--- src/rtl/alu_mul_sequencer_if.sv ---
// Signal bundle between the core, the ALU and the shift-add multiply sequencer.
// The slave modport is the sequencer's view; the master modport is the core/ALU side.
interface alu_mul_sequencer_if #(
    parameter int WIDTH = 32
);
    logic             start;
    logic [WIDTH-1:0] mul_a;
    logic [WIDTH-1:0] mul_b;
    logic [WIDTH-1:0] core_a;
    logic [WIDTH-1:0] core_b;
    logic [3:0]       core_op;
    logic [WIDTH-1:0] alu_result;
    logic [WIDTH-1:0] alu_a;
    logic [WIDTH-1:0] alu_b;
    logic [3:0]       alu_op;
    logic             busy;
    logic             stall;
    logic             done;
    logic [WIDTH-1:0] product;

    modport slave (
        input  start, mul_a, mul_b, core_a, core_b, core_op, alu_result,
        output alu_a, alu_b, alu_op, busy, stall, done, product
    );

    modport master (
        output start, mul_a, mul_b, core_a, core_b, core_op, alu_result,
        input  alu_a, alu_b, alu_op, busy, stall, done, product
    );
endinterface

--- src/rtl/alu_mul_sequencer.sv ---
// Multi-cycle unsigned multiplier that borrows the ALU's ADD for shift-add iteration.
// Owns the ALU input mux: core drives it when idle, the sequencer while a multiply runs.
module alu_mul_sequencer #(
    parameter int WIDTH      = 32,
    parameter bit EARLY_EXIT = 1'b1
) (
    input  logic                clk,
    input  logic                reset,
    alu_mul_sequencer_if.slave  bus
);
    localparam int CW = (WIDTH > 1) ? $clog2(WIDTH) : 1;
    localparam logic [3:0] OP_ADD = 4'b0000;

    typedef enum logic [1:0] {IDLE, RUN, FINISH} state_t;

    state_t           state_q, state_d;
    logic [WIDTH-1:0] acc, mcand, mplier, product;
    logic [CW-1:0]    cnt;
    logic [WIDTH-1:0] acc_nxt;
    logic             last;

    // Only add the shifted multiplicand when the current multiplier bit is set.
    assign acc_nxt = mplier[0] ? bus.alu_result : acc;
    assign last    = (cnt == CW'(WIDTH - 1)) ||
                     (EARLY_EXIT && ((mplier >> 1) == '0));

    always_ff @(posedge clk) begin
        if (reset) state_q <= IDLE;
        else       state_q <= state_d;
    end

    always_comb begin
        state_d    = state_q;
        bus.alu_a  = bus.core_a;
        bus.alu_b  = bus.core_b;
        bus.alu_op = bus.core_op;
        bus.busy   = 1'b0;
        bus.done   = 1'b0;
        case (state_q)
            IDLE: begin
                if (bus.start) state_d = RUN;
            end
            RUN: begin
                bus.alu_a  = acc;
                bus.alu_b  = mcand;
                bus.alu_op = OP_ADD;
                bus.busy   = 1'b1;
                if (last) state_d = FINISH;
            end
            FINISH: begin
                bus.alu_a  = acc;
                bus.alu_b  = mcand;
                bus.alu_op = OP_ADD;
                bus.busy   = 1'b1;
                bus.done   = 1'b1;
                state_d    = IDLE;
            end
            default: state_d = IDLE;
        endcase
    end

    assign bus.stall   = bus.busy;
    assign bus.product = product;

    always_ff @(posedge clk) begin
        if (reset) begin
            acc     <= '0;
            mcand   <= '0;
            mplier  <= '0;
            cnt     <= '0;
            product <= '0;
        end else begin
            case (state_q)
                IDLE: begin
                    if (bus.start) begin
                        mcand  <= bus.mul_a;
                        mplier <= bus.mul_b;
                        acc    <= '0;
                        cnt    <= '0;
                    end
                end
                RUN: begin
                    acc    <= acc_nxt;
                    mcand  <= mcand << 1;
                    mplier <= mplier >> 1;
                    cnt    <= cnt + 1'b1;
                    // Publish the freshly updated accumulator, not the stale one.
                    if (last) product <= acc_nxt;
                end
                default: ;
            endcase
        end
    end
endmodule

--- src/flat_wrapper.sv ---
// flat-port wrapper written by rule: the top's interface ports become plain ports
module alu_mul_sequencer_flat 
#(
    parameter int WIDTH      = 32,
    parameter bit EARLY_EXIT = 1'b1
)
  (clk, reset, bus_start, bus_mul_a, bus_mul_b, bus_core_a, bus_core_b, bus_core_op, bus_alu_result, bus_alu_a, bus_alu_b, bus_alu_op, bus_busy, bus_stall, bus_done, bus_product);
  alu_mul_sequencer_if #(.WIDTH(WIDTH)) bus_i ();
  input  logic clk;
  input  logic reset;
  input wire logic [$bits(bus_i.start)-1:0] bus_start;
  input wire logic [$bits(bus_i.mul_a)-1:0] bus_mul_a;
  input wire logic [$bits(bus_i.mul_b)-1:0] bus_mul_b;
  input wire logic [$bits(bus_i.core_a)-1:0] bus_core_a;
  input wire logic [$bits(bus_i.core_b)-1:0] bus_core_b;
  input wire logic [$bits(bus_i.core_op)-1:0] bus_core_op;
  input wire logic [$bits(bus_i.alu_result)-1:0] bus_alu_result;
  output wire logic [$bits(bus_i.alu_a)-1:0] bus_alu_a;
  output wire logic [$bits(bus_i.alu_b)-1:0] bus_alu_b;
  output wire logic [$bits(bus_i.alu_op)-1:0] bus_alu_op;
  output wire logic [$bits(bus_i.busy)-1:0] bus_busy;
  output wire logic [$bits(bus_i.stall)-1:0] bus_stall;
  output wire logic [$bits(bus_i.done)-1:0] bus_done;
  output wire logic [$bits(bus_i.product)-1:0] bus_product;
  assign bus_i.start = bus_start;
  assign bus_i.mul_a = bus_mul_a;
  assign bus_i.mul_b = bus_mul_b;
  assign bus_i.core_a = bus_core_a;
  assign bus_i.core_b = bus_core_b;
  assign bus_i.core_op = bus_core_op;
  assign bus_i.alu_result = bus_alu_result;
  assign bus_alu_a = bus_i.alu_a;
  assign bus_alu_b = bus_i.alu_b;
  assign bus_alu_op = bus_i.alu_op;
  assign bus_busy = bus_i.busy;
  assign bus_stall = bus_i.stall;
  assign bus_done = bus_i.done;
  assign bus_product = bus_i.product;
  alu_mul_sequencer #(.WIDTH(WIDTH), .EARLY_EXIT(EARLY_EXIT)) u_core (.clk(clk), .reset(reset), .bus(bus_i));
endmodule
--- config.mk ---
export PLATFORM = ihp-sg13g2
export DESIGN_NAME = alu_mul_sequencer_flat
export DESIGN_NICKNAME = d
export VERILOG_FILES = /design/src/rtl/alu_mul_sequencer_if.sv /design/src/rtl/alu_mul_sequencer.sv /design/src/flat_wrapper.sv
export SDC_FILE = /design/constraint.sdc
export NUM_CORES = 1
export LEC_CHECK = 0
export BUFFER_PORTS_ARGS = -buffer_cell sg13g2_buf_2
export CAP_MARGIN = 20
export CORE_ASPECT_RATIO = 1.75
export CORE_MARGIN = 18
export CORE_UTILIZATION = 25
export CTS_CLUSTER_DIAMETER = 80
export DETAILED_ROUTE_END_ITERATION = 7
export PLACE_DENSITY = 0.44
export SYNTH_ARGS = -nofsm -noshare
export SYNTH_HDL_FRONTEND = slang
export SYNTH_SLANG_ARGS = --single-unit
export TNS_END_PERCENT = 1
--- constraint.sdc ---
create_clock -name clk -period 2.6 [get_ports clk]
set_input_delay 0.65 -clock clk [delete_from_list [all_inputs] [get_ports clk]]
set_output_delay 0.65 -clock clk [all_outputs]
set_load 0.05 [all_outputs]
Word level (Yosys, flattened, before mapping). Cells that the tools add are included.

$add $sub $neg: 1. Equality and inequality tests: 5. Muxes and demuxes: 17. Reductions and logical operators: 8.

Operators with widths (number): 32-bit 2-to-1 mux (6); 32-bit one-hot mux with 2 select lines (3); 32-bit zero test (1); 5-bit one-hot mux with 2 select lines (1); 2-bit AND reduction (3); 5-bit by 1-bit adder with 5-bit output (second input constant) (1); 5-bit == test (second input constant) (1); 5-bit 2-to-1 mux (1); 2-bit 2-to-1 mux (2); 4-bit 2-to-1 mux (1); 2-bit one-hot mux with 2 select lines (1); 2-bit by 1-bit == test with 1-bit output (second input constant) (1); 2-bit == test (second input constant) (1); 2-bit zero test (1); 1-bit 2-to-1 mux (2); 2-bit by 1-bit != test with 1-bit output (second input constant) (1); 2-bit != test (second input constant) (1); 2-bit nonzero test (1); 2-bit OR reduction (1); 1-bit logical OR (1).

Register bits after elaboration: 135. Input port bits: 167. Output and inout port bits: 103. Word-level logic and storage cells: 37.

Logic depth before layout (Yosys ltp). Gate-level depths: netlist (run 1).

Depth in word-level cells: 4. Mapped depth: 9. Mapped depth without buffers: 4.

Worst setup path after synthesis (run 1). Ideal clock, no wire load.

Path type: register -> output. From: reg u_core.state_q[0]. To: out bus_stall. Data arrival time: 1.432 ns. Required time: 1.950 ns. Path slack: 0.518 ns. Stages on the path, launching flop included: 9. Buffers on the path: 5. Path through: dfrbpq_1 buf_8 nor2b_1 nor2_1 buf_2 buf_8 buf_4 inv_1 buf_1.

Cells in the longest elaborated chain, start to end: 3. Elaborated cells between the ends (all ways): 4. Classes of those cells: eq/ne (2); mux (1); reduce/logical (1).

Ends and longest elaborated chain: from (decl) (RTL line alu_mul_sequencer.sv:16) `state_t state_q, state_d;`; from (signal assigned) (RTL line alu_mul_sequencer.sv:29) `else state_q <= state_d;`; 2-bit == test / 2-bit by 1-bit == test with 1-bit output (equally long branches) (RTL line alu_mul_sequencer.sv:39) `case (state_q)`; 2-bit OR reduction (no line) *; 1-bit 2-to-1 mux * (RTL line alu_mul_sequencer.sv:39); to (decl) (RTL line flat_wrapper.sv:22) `output wire logic [$bits(bus_i.stall)-1:0] bus_stall;`.

Mark *: on every way between the ends. The rest lies on a longest branch, timed or not.

Worst setup path after layout (run 1).
From: reg u_core.state_q[0]. To: out bus_alu_a[24].

Cells in the longest elaborated chain, start to end: 3. Elaborated cells between the ends (all ways): 4. Classes of those cells: eq/ne (2); mux (1); reduce/logical (1).

Ends and longest elaborated chain: 2-bit == test / 2-bit by 1-bit == test with 1-bit output (equally long branches) (RTL line alu_mul_sequencer.sv:39); 2-bit OR reduction (no line) *; 32-bit 2-to-1 mux * (RTL line alu_mul_sequencer.sv:39); to (decl) (RTL line flat_wrapper.sv:18) `output wire logic [$bits(bus_i.alu_a)-1:0] bus_alu_a;`.

Marks and branches as above.

==> impl_summary.log, run 1 <==
[metrics] run status: finished with violations
[metrics] violations in the final reports: fanout limit
[metrics] arrival time of data at the critical path endpoint: 1.63 ns
[metrics] wire length per cell: 29.14 um
[metrics] class of the tightest hold or removal check: reg2reg
[metrics] post-synthesis to final-layout area growth: 34.96%
[metrics] DR vias/cell: 5.436
[metrics] final hold violation count: 0
[metrics] timing-limited maximum frequency: 438.6 MHz
[metrics] register bit total from synthesis: 135
[metrics] placed cell areas: 19160 um^2
[metrics] worst slew pin tran: 0.3694 ns
[metrics] post-CTS clock slew at the launch and capture registers of the worst setup and hold paths: 0.02 ns
[metrics] total track usage: 6.961%
[metrics] number of tap cells added at floorplan: 0
[metrics] leakage power: 2681 nW
[metrics] net count of the finished layout: 1681
[metrics] top cell type by total area after synthesis: dfrbpq_1
[metrics] DRC violations left: 0
[metrics] FP Rows: 87
[metrics] Clk Tree Root Cell: buf_16
[metrics] Remaining Overflow, GRT: 0
[metrics] clock net sink count: 135
[metrics] maximum net fanout on the critical path: 8
[metrics] power density of the placed cells: 362.7 nW/um^2
[metrics] setup repair after global routing missed its margin: false
[metrics] # port buffers: 269
[metrics] number of cells produced by synthesis: 1020
[metrics] max_slew headroom: 85.27%
[metrics] crit end category: output pin
[metrics] Data required, critical path: 1.95 ns
[metrics] number of max-fanout violations in the final report: 1
[metrics] final cell area excluding filler cells: 21420 um^2
[metrics] HPWL after DPL: 35.37 mm
[metrics] aggregate routed wire length: 44.27 mm
[metrics] area fraction of the dominant cell type after synthesis: 41.67%
[metrics] Worst Setup Path Type: reg2out
[metrics] via total after detailed routing: 8258
[metrics] min cycle time layout: 2.280 ns
[metrics] distinct cell type count of the synthesized netlist: 32
[metrics] series of cell instances along the critical path: nor2b_1 -> nor2_2 -> buf_1 -> buf_1 -> buf_1 -> nand2_1 -> o21ai_1 -> buf_2
[metrics] share of synthesized area occupied by flip-flops and latches: 41.67%
[metrics] slowest stage cell on the critical path: dfrbpq_1
[metrics] final count of pins violating max slew: 0
[metrics] final hold slack: 0.3210 ns
[metrics] clock tree from TritonCTS: done
[metrics] Filler Cells Inserted: 4187
[metrics] total instance count after detailed placement: 1463
[metrics] largest vdd supply drop: 7.761 mV
[metrics] worst-skew pair later-pin latency: 0.29 ns
[metrics] htree depth: 5
[metrics] Top Ports: 270
[metrics] drt initial violations: 326
[metrics] Post-CTS Setup Inserts: 0
[metrics] most used cell along the critical path: buf_1
[metrics] final instance count without filler cells: 1519
[metrics] nature of the critical path startpoint: register
[metrics] Largest stage delay, worst path: 0.27 ns
[metrics] number of warning messages in the yosys log: 1
[metrics] vias in the first global route: 8744
[metrics] commonest non-fill, non-tap cell in the layout: buf_2
[metrics] top cell family by delay on the critical path: buffers and inverters
[metrics] Floorplan Core Area: 62510 um^2
[metrics] Final setup viols: 0
[metrics] buffers plus inverters on the worst setup path: 4
[metrics] GP Congestion: 0.5540
[metrics] number of max-capacitance violations reported: 0
[metrics] Post-Syn Area: 15870 um^2
[metrics] share of final-layout standard cells stronger than drive strength 1: 22.12%
[metrics] starting density of the core: 25.39%
[metrics] y dimension of the die: 369.3 um
[metrics] number of buffers created by CTS: 49
[metrics] most frequent cells in the layout: buf_2, nor2_1, dfrbpq_1, tiehi, buf_1
[metrics] Antenna diodes: 0
[metrics] Clock Path Buffers: 3
[metrics] Layout Skew: 0.004447 ns
[metrics] antenna violation net count after detailed routing: 0
[metrics] pin count of the biggest net entering global routing: 17
[metrics] Total Die Area: 83640 um^2
[metrics] Mapped Avg Cell Area: 15.56 um^2
[metrics] wire length of the first global-routing pass: 65.15 mm
[metrics] antenna violations before repair: 0
[metrics] setup_tns: 0 ns
[metrics] top post-synthesis cells by area: dfrbpq_1, mux2_1, nor2_1
[metrics] Die Span X: 226.5 um
[metrics] share of the clock period used by the worst path: 87.70%
[metrics] router iterations before antenna repair: 4
[where the power goes]
| group | internal (mW) | switching, mW |
|---|---|---|
| clock | 2.73 | 0.974 |
| combinational | 0.425 | 0.601 |
| sequential | 2.96 | 0.0692 |
| total | 6.12 | 1.64 |
[path summary, 6_finish.rpt]
check	slack, ns	startpoint	endpoint	depth (start not counted)
worst min-delay path	0.32	u_core.acc[19]$_SDFFE_PP0P_	u_core.acc[19]$_SDFFE_PP0P_	2
worst min register to register	0.32	u_core.acc[19]$_SDFFE_PP0P_	u_core.acc[19]$_SDFFE_PP0P_	2
worst max register to register	0.97	u_core.mplier[0]$_SDFFE_PP0P_	u_core.bus.product[23]$_SDFFE_PP0P_	7
worst max-delay path	0.32	u_core.state_q[0]$_SDFFE_PP0P_	bus_alu_a[24]	8
[worst register-to-register path: cells and delay by family (launching register included)]
family / cells / stage delay [ns]
DFF: 1 / 0.25
buffers and inverters: 3 / 0.73
AOI/OAI and AO/OA: 1 / 0.09
and+or+nand+nor: 2 / 0.20
muxes: 1 / 0.23
[synth_stat cells, drive strengths merged]
| master | number |
|---|---|
| nor2 | 166 |
| dfrbpq | 135 |
| mux2 | 133 |
| buf | 98 |
| o21ai | 93 |
| a21oi | 70 |
| nand3 | 69 |
| nor3 | 69 |
| nand2 | 55 |
| nand2b | 34 |
| and3 | 33 |
| inv | 31 |
| nor4 | 8 |
| and2 | 7 |
| a22oi | 4 |
| nor2b | 4 |
| and4 | 3 |
| xnor2 | 3 |
| nand4 | 2 |
| a21o | 1 |
| or2 | 1 |
| tiehi | 1 |
[logic make-up after synthesis]
family,count (synthesis),synth area share [%]
AO/OA/AOI/OAI,168,9.670
XOR/XNOR,3,0.2744
buffers and inverters,129,8.333
flip-flops,135,41.67
multiplexers,133,15.20
other,1,0.04573
AND/OR/NAND/NOR,451,24.81
[timing repair]
item | CTS | global route
hold buffers | 0 | 0
gates resized for setup | 0 | 1
endpoints found under the setup margin | 0 | 13
[metrics by stage]
step                worst slack (ns)  total power, mW  utilization (%)
floorplan                     0.5178            3.786                -
finish                        0.3198            7.770            34.27
detailed placement            0.4286            4.089            30.65
CTS                          0.08681            7.842            34.26
global placement              0.4771            4.087            30.65
global route                 0.08900            8.047            34.27
[sequential cells by signal, summed over array words and instances, names as in the netlist]
name                cells
u_core.mcand           32
u_core.bus.product     32
u_core.mplier          32
u_core.acc             32
u_core.state_q          2
u_core.cnt              5
[per-layer routing]
metal | up-vias | routed length (um) | global-route usage, %
Metal5 | - | 2 | 0
Metal2 | 3709 | 24220 | 17.35
Metal4 | 2 | 496 | 0
Metal3 | 83 | 19560 | 11.10
Metal1 | 4464 | - | -
[layout make-up]
cell class | count | area [um^2] | area share (%)
Clock buffer | 49 | 2223 | 10.38
Clock inverter | 7 | 38.10 | 0.1779
Inverter | 31 | 170.6 | 0.7962
Multi-Input combinational cell | 755 | 7933 | 37.03
Sequential cell | 135 | 6613 | 30.87
Tie cell | 135 | 979.8 | 4.574
Timing Repair Buffer | 407 | 3464 | 16.17
Note: power is estimated with default switching activity, not from simulation.
==> run 2, diff against run 1 <==
BUFFER_PORTS_ARGS = unset   (was -buffer_cell sg13g2_buf_2)
CORE_MARGIN = unset   (was 18)
DONT_BUFFER_PORTS = 1   (was unset)
PLACE_DENSITY = 0.39   (was 0.44)
==> run 2 against run 1 <==
Hold slack worse by 0.0051 ns. Clock-buffer cell count unchanged. Clock skew about the same. Combinational power is 6% higher. Largest power group unchanged. Global-route usage is 0.14 points higher. Critical path depth fell by 1. Utilization shrank 1.6 points. Non-clock buffer count decreased by 220. Flip-flop and latch count stayed put. The run still ends with fanout limit unresolved. Cell count shrank 14%. Clock power about the same.
==> impl_summary.log, run 2 (synthesis gave the netlist of run 1 again) <==
[metrics] switching part of the total power: 20.57%
[metrics] clock network fraction of total power: 47.2%
[metrics] worst-skew pair later-pin latency: 0.29 ns
[metrics] wire length of the first global-routing pass: 64.56 mm
[metrics] antenna violation net count after detailed routing: 0
[metrics] DRC violations left: 0
[metrics] clock tree from TritonCTS: done
[metrics] largest vdd supply drop: 6.582 mV
[metrics] share of the clock period used by the worst path: 91.26%
[metrics] Remaining Overflow, GRT: 0
[metrics] min cycle time layout: 2.373 ns
[metrics] count of hold-fix buffers inserted at cts: 0
[metrics] routed length on Metal3: 19.20 mm
[metrics] commonest non-fill, non-tap cell in the layout: nor2_1
[metrics] final cell area excluding filler cells: 20440 um^2
[metrics] via total after detailed routing: 7561
[metrics] vias in the first global route: 8074
[metrics] class of the tightest hold or removal check: reg2reg
[metrics] final instance count without filler cells: 1299
[metrics] Metal2 Wirelength: 24.34 mm
[metrics] Floorplan Core Area: 62510 um^2
[metrics] max_slew headroom: 78.11%
[metrics] Clk Tree Root Cell: buf_16
[metrics] violations in the final reports: fanout limit
[metrics] crit end category: output pin
[metrics] FP Rows: 87
[metrics] combinational group share of total power: 13.9%
[metrics] run status: finished with violations
[metrics] final count of pins violating max slew: 0
[metrics] timing-limited maximum frequency: 421.5 MHz
[metrics] Top Ports: 270
[metrics] power density of the placed cells: 382.2 nW/um^2
[metrics] arrival time of data at the critical path endpoint: 1.72 ns
[metrics] drt initial violations: 336
[metrics] htree depth: 5
[metrics] y dimension of the die: 368.3 um
[metrics] clock net sink count: 135
[metrics] HPWL after DPL: 35.12 mm
[metrics] leakage power: 2755 nW
[metrics] worst reg2reg startpoint: u_core.state_q[0]$_SDFFE_PP0P_
[metrics] placed cell areas: 18180 um^2
[metrics] pin count of the biggest net entering global routing: 108
[metrics] number of max-fanout violations in the final report: 1
[metrics] Post-CTS Setup Inserts: 0
[metrics] number of buffers created by CTS: 49
[metrics] nature of the critical path startpoint: register
[metrics] number of max-capacitance violations reported: 0
[metrics] antenna violations before repair: 0
[metrics] number of gates resized after CTS: 0
[metrics] Antenna diodes: 0
[metrics] # port buffers: 0
[metrics] setup repair after global routing missed its margin: false
[metrics] Worst Setup Path Type: reg2out
[metrics] worst slew pin tran: 0.5490 ns
[metrics] Clock Path Buffers: 3
[metrics] startpoint of the worst hold path: u_core.acc[23]$_SDFFE_PP0P_
[metrics] net count of the finished layout: 1461
[metrics] share of final-layout standard cells stronger than drive strength 1: 10.55%
[metrics] maximum net fanout on the critical path: 8
[metrics] setup_tns: 0 ns
[metrics] wire length per cell: 33.98 um
[metrics] Data required, critical path: 1.95 ns
[metrics] Layout Skew: 0.004135 ns
[metrics] final hold violation count: 0
[metrics] starting density of the core: 25.39%
[metrics] most frequent cells in the layout: nor2_1, dfrbpq_1, tiehi
[metrics] DR vias/cell: 5.821
[metrics] number of tap cells added at floorplan: 0
[metrics] router iterations before antenna repair: 4
[metrics] Worst Setup SP: u_core.state_q[0]$_SDFFE_PP0P_
[metrics] Total Die Area: 83050 um^2
[metrics] Metal4 wire len: 611 um
[metrics] total instance count after detailed placement: 1243
[metrics] aggregate routed wire length: 44.15 mm
[metrics] post-CTS clock slew at the launch and capture registers of the worst setup and hold paths: 0.02 ns
[metrics] Final setup viols: 0
[metrics] GP Congestion: 0.5661
[metrics] Die Span X: 225.5 um
[metrics] net switching power figure: 1.608 mW
[metrics] cell internal pwr: 6.204 mW
[metrics] post-synthesis to final-layout area growth: 28.81%
[metrics] register share of total power: 38.8%
[metrics] total track usage: 7.100%
-- run 2: area by class of cell --
cell class                 count  area (um^2)
fill                        4161        42070
multi-input combinational    755         7929
sequential                   135         6613
timing repair buffer         187         2491
clock buffer                  49         2223
tie                          135        979.8
inverter                      31        170.6
clock inverter                 7        38.10
-- run 2: worst paths after layout --
path | endpoint | slack, ns | cells past startpoint
hold / removal | u_core.acc[23]$_SDFFE_PP0P_ | 0.32 | 2
hold reg to reg | u_core.acc[23]$_SDFFE_PP0P_ | 0.32 | 2
setup / recovery | bus_alu_b[28] | 0.23 | 7
setup reg to reg | u_core.bus.product[4]$_SDFFE_PP0P_ | 0.71 | 9
-- run 2: power groups by stage --
stage	Clock (mW)	Sequential (mW)	Combinational, mW
after floorplan	0	3.02	0.764
after global placement	0	3.06	1.10
after detailed placement	0	3.06	1.10
after CTS	3.76	3.04	1.10
after global routing	3.87	3.05	1.18
final	3.69	3.03	1.09
-- run 2: layer usage --
metal	up-vias	global-route usage, %	part of all wire [%]
Metal1	4027	-	-
Metal2	3444	17.93	55
Metal3	90	11.09	43
Metal5	-	0	0
Metal4	0	0.04673	1.4
-- run 2: worst max-delay path, stage by stage, from the launching register on --
cell      delay (ns)
dfrbpq_1        0.24
nor2b_2         0.13
nor2_1          0.20
buf_8           0.15
buf_1           0.14
buf_1           0.23
mux2_1          0.23
buf_8           0.10
-- run 2: per-stage QoR --
| step | hold slack (ns) | total power, mW | utilization, % | setup slack (ns) |
|---|---|---|---|---|
| 3_5_place_dp | 0.3127 | 4.155 | 29.09 | 0.4618 |
| 5_1_grt | 0.3400 | 8.093 | 32.71 | 0.01454 |
| 4_1_cts | 0.3211 | 7.899 | 32.71 | 0.1224 |
| 6_report | 0.3159 | 7.814 | 32.71 | 0.2273 |
| 2_1_floorplan | 0.2900 | 3.786 | - | 0.5178 |
| 3_3_place_gp | 0.3107 | 4.154 | 29.09 | 0.4740 |
==> run 3, diff against run 2 <==
CELL_PAD_IN_SITES_DETAIL_PLACEMENT = 1   (was unset)
CELL_PAD_IN_SITES_GLOBAL_PLACEMENT = 2   (was unset)
PLACE_DENSITY = 0.56   (was 0.39)
==> run 3 against run 2 <==
The run still ends with fanout limit unresolved. Clock power barely moved. Cell count barely moved. Clock skew rose by 0.0017 ns. First-iteration DRC count fell by 10%. Design area fell by 0.19%. Wire length rose by 4.1%. Largest cell class unchanged. Largest power group unchanged.
==> impl_summary.log, run 3 (synthesis gave the netlist of run 1 again) <==
[metrics] run status: finished with violations
[metrics] violations in the final reports: fanout limit
[metrics] most used cell along the critical path: buf_1
[metrics] area of all sequential standard cells: 6613 um^2
[metrics] class of the tightest hold or removal check: reg2reg
[metrics] pin count of the biggest net entering global routing: 108
[metrics] nature of the critical path startpoint: register
[metrics] # port buffers: 0
[metrics] min cycle time layout: 2.260 ns
[metrics] final hold violation count: 0
[metrics] Clk Tree Root Cell: buf_16
[metrics] net count of the finished layout: 1460
[metrics] slowest stage cell on the critical path: dfrbpq_1
[metrics] htree depth: 5
[metrics] final cell area excluding filler cells: 20410 um^2
[metrics] area taken by multi-input logic gates: 7929 um^2
[metrics] combinational group share of total power: 13.9%
[metrics] number of max-fanout violations in the final report: 1
[metrics] DR vias/cell: 5.785
[metrics] final count of pins violating max slew: 0
[metrics] Layout Skew: 0.005823 ns
[metrics] power density of the placed cells: 383.9 nW/um^2
[metrics] arrival time of data at the critical path endpoint: 1.61 ns
[metrics] clock tree from TritonCTS: done
[metrics] maximum net fanout on the critical path: 8
[metrics] Largest stage delay, worst path: 0.27 ns
[metrics] aggregate routed wire length: 45.95 mm
[metrics] router iterations before antenna repair: 4
[metrics] GP Congestion: 0.5665
[metrics] final hold slack: 0.3174 ns
[metrics] count of hold-fix buffers inserted at cts: 0
[metrics] placed cell areas: 18150 um^2
[metrics] Worst Setup Path Type: reg2out
[metrics] Post-CTS Setup Inserts: 0
[metrics] HPWL after DPL: 36.62 mm
[metrics] Top Ports: 270
[metrics] crit end category: output pin
[metrics] max_slew headroom: 76.83%
[metrics] series of cell instances along the critical path: nor2b_1 -> nor2_1 -> buf_4 -> buf_1 -> buf_1 -> nand2_1 -> o21ai_1 -> buf_8
[metrics] clock network fraction of total power: 47.3%
[metrics] clock net sink count: 135
[metrics] final instance count without filler cells: 1298
[metrics] setup_tns: 0 ns
[metrics] number of gates resized after CTS: 0
[metrics] share of the clock period used by the worst path: 86.92%
[metrics] total track usage: 7.381%
[metrics] commonest non-fill, non-tap cell in the layout: nor2_1
[metrics] starting density of the core: 25.39%
[metrics] share of final-layout standard cells stronger than drive strength 1: 10.25%
[metrics] wire length of the first global-routing pass: 67.59 mm
[metrics] timing-limited maximum frequency: 442.5 MHz
[metrics] via total after detailed routing: 7509
[metrics] post-synthesis to final-layout area growth: 28.57%
[metrics] Data required, critical path: 1.95 ns
[metrics] y dimension of the die: 368.3 um
[metrics] Metal4 wire len: 473 um
[metrics] routed length on Metal3: 20.21 mm
[metrics] Remaining Overflow, GRT: 0
[metrics] Filler Cells Inserted: 4488
[metrics] most frequent cells in the layout: nor2_1, dfrbpq_1, tiehi
[metrics] Die Span X: 225.5 um
[metrics] worst-skew pair later-pin latency: 0.29 ns
[metrics] number of tap cells added at floorplan: 0
[metrics] setup repair after global routing missed its margin: false
[metrics] Final setup viols: 0
[metrics] Antenna diodes: 0
[metrics] worst slew pin tran: 0.5810 ns
[metrics] number of buffers created by CTS: 49
[metrics] post-CTS clock slew at the launch and capture registers of the worst setup and hold paths: 0.02 ns
[metrics] register share of total power: 38.8%
[metrics] wire length per cell: 35.40 um
[metrics] antenna violations before repair: 0
[metrics] number of max-capacitance violations reported: 0
[metrics] Total Die Area: 83050 um^2
[metrics] Metal2 Wirelength: 25.27 mm
[metrics] switching part of the total power: 20.82%
[metrics] DRC violations left: 0
[metrics] FP Rows: 87
[metrics] net switching power figure: 1.631 mW
[metrics] Clock Path Buffers: 3
[metrics] cell internal pwr: 6.201 mW
[metrics] total instance count after detailed placement: 1242
[metrics] Floorplan Core Area: 62510 um^2
[metrics] largest vdd supply drop: 7.865 mV
[metrics] leakage power: 2670 nW
[metrics] vias in the first global route: 8256
[metrics] antenna violation net count after detailed routing: 0
[metrics] drt initial violations: 301
[run 3: cell count changes in the layout (fill, tap and decap cells not counted), sizes merged]
cell  previous run  this run
buf            236       235
[run 3: path summary, 6_finish.rpt]
kind / start / end / slack, ns / depth (start not counted)
hold reg to reg: u_core.acc[28]$_SDFFE_PP0P_ / u_core.acc[28]$_SDFFE_PP0P_ / 0.32 / 2
setup reg to reg: u_core.state_q[0]$_SDFFE_PP0P_ / u_core.bus.product[18]$_SDFFE_PP0P_ / 0.72 / 9
setup / recovery: u_core.state_q[0]$_SDFFE_PP0P_ / bus_alu_a[28] / 0.34 / 8
hold / removal: u_core.acc[28]$_SDFFE_PP0P_ / u_core.acc[28]$_SDFFE_PP0P_ / 0.32 / 2
[run 3: critical path: cells and delay by family (launching register included)]
family | cells | cell delay (ns)
buffers and inverters | 4 | 0.67
DFF | 1 | 0.27
AOI/OAI and AO/OA | 1 | 0.07
and+or+nand+nor | 3 | 0.29
[run 3: routing by layer]
layer	vias to the layer above	global-route usage, %	share of wire (%)
Metal1	4020	-	-
Metal2	3440	18.61	55
Metal3	49	11.59	44
Metal4	0	0	1.0
Metal5	-	0	0
[run 3: area by class of cell]
cell class / instances / area share (%)
multi-input cells: 755 / 38.85
flip-flops and latches: 135 / 32.41
repair buffers: 186 / 12.02
clock buffers: 49 / 10.89
tie cells: 135 / 4.801
inverters: 31 / 0.8358
clock inverters: 7 / 0.1867
[run 3: power groups by stage]
| stage | sequential (mW) | combinational, mW | clock (mW) |
|---|---|---|---|
| final | 3.04 | 1.09 | 3.71 |
| after CTS | 3.04 | 1.11 | 3.77 |
| after global placement | 3.06 | 1.10 | 0 |
| after global routing | 3.05 | 1.18 | 3.88 |
| after detailed placement | 3.06 | 1.10 | 0 |
| after floorplan | 3.02 | 0.764 | 0 |
[run 3: through the flow]
step	total power [mW]	utilization (%)	setup slack [ns]
global route	8.113	32.65	0.1325
detailed placement	4.163	29.03	0.6041
finish	7.834	32.65	0.3401
floorplan	3.786	-	0.5178
global placement	4.155	29.03	0.6463
CTS	7.916	32.65	0.2599
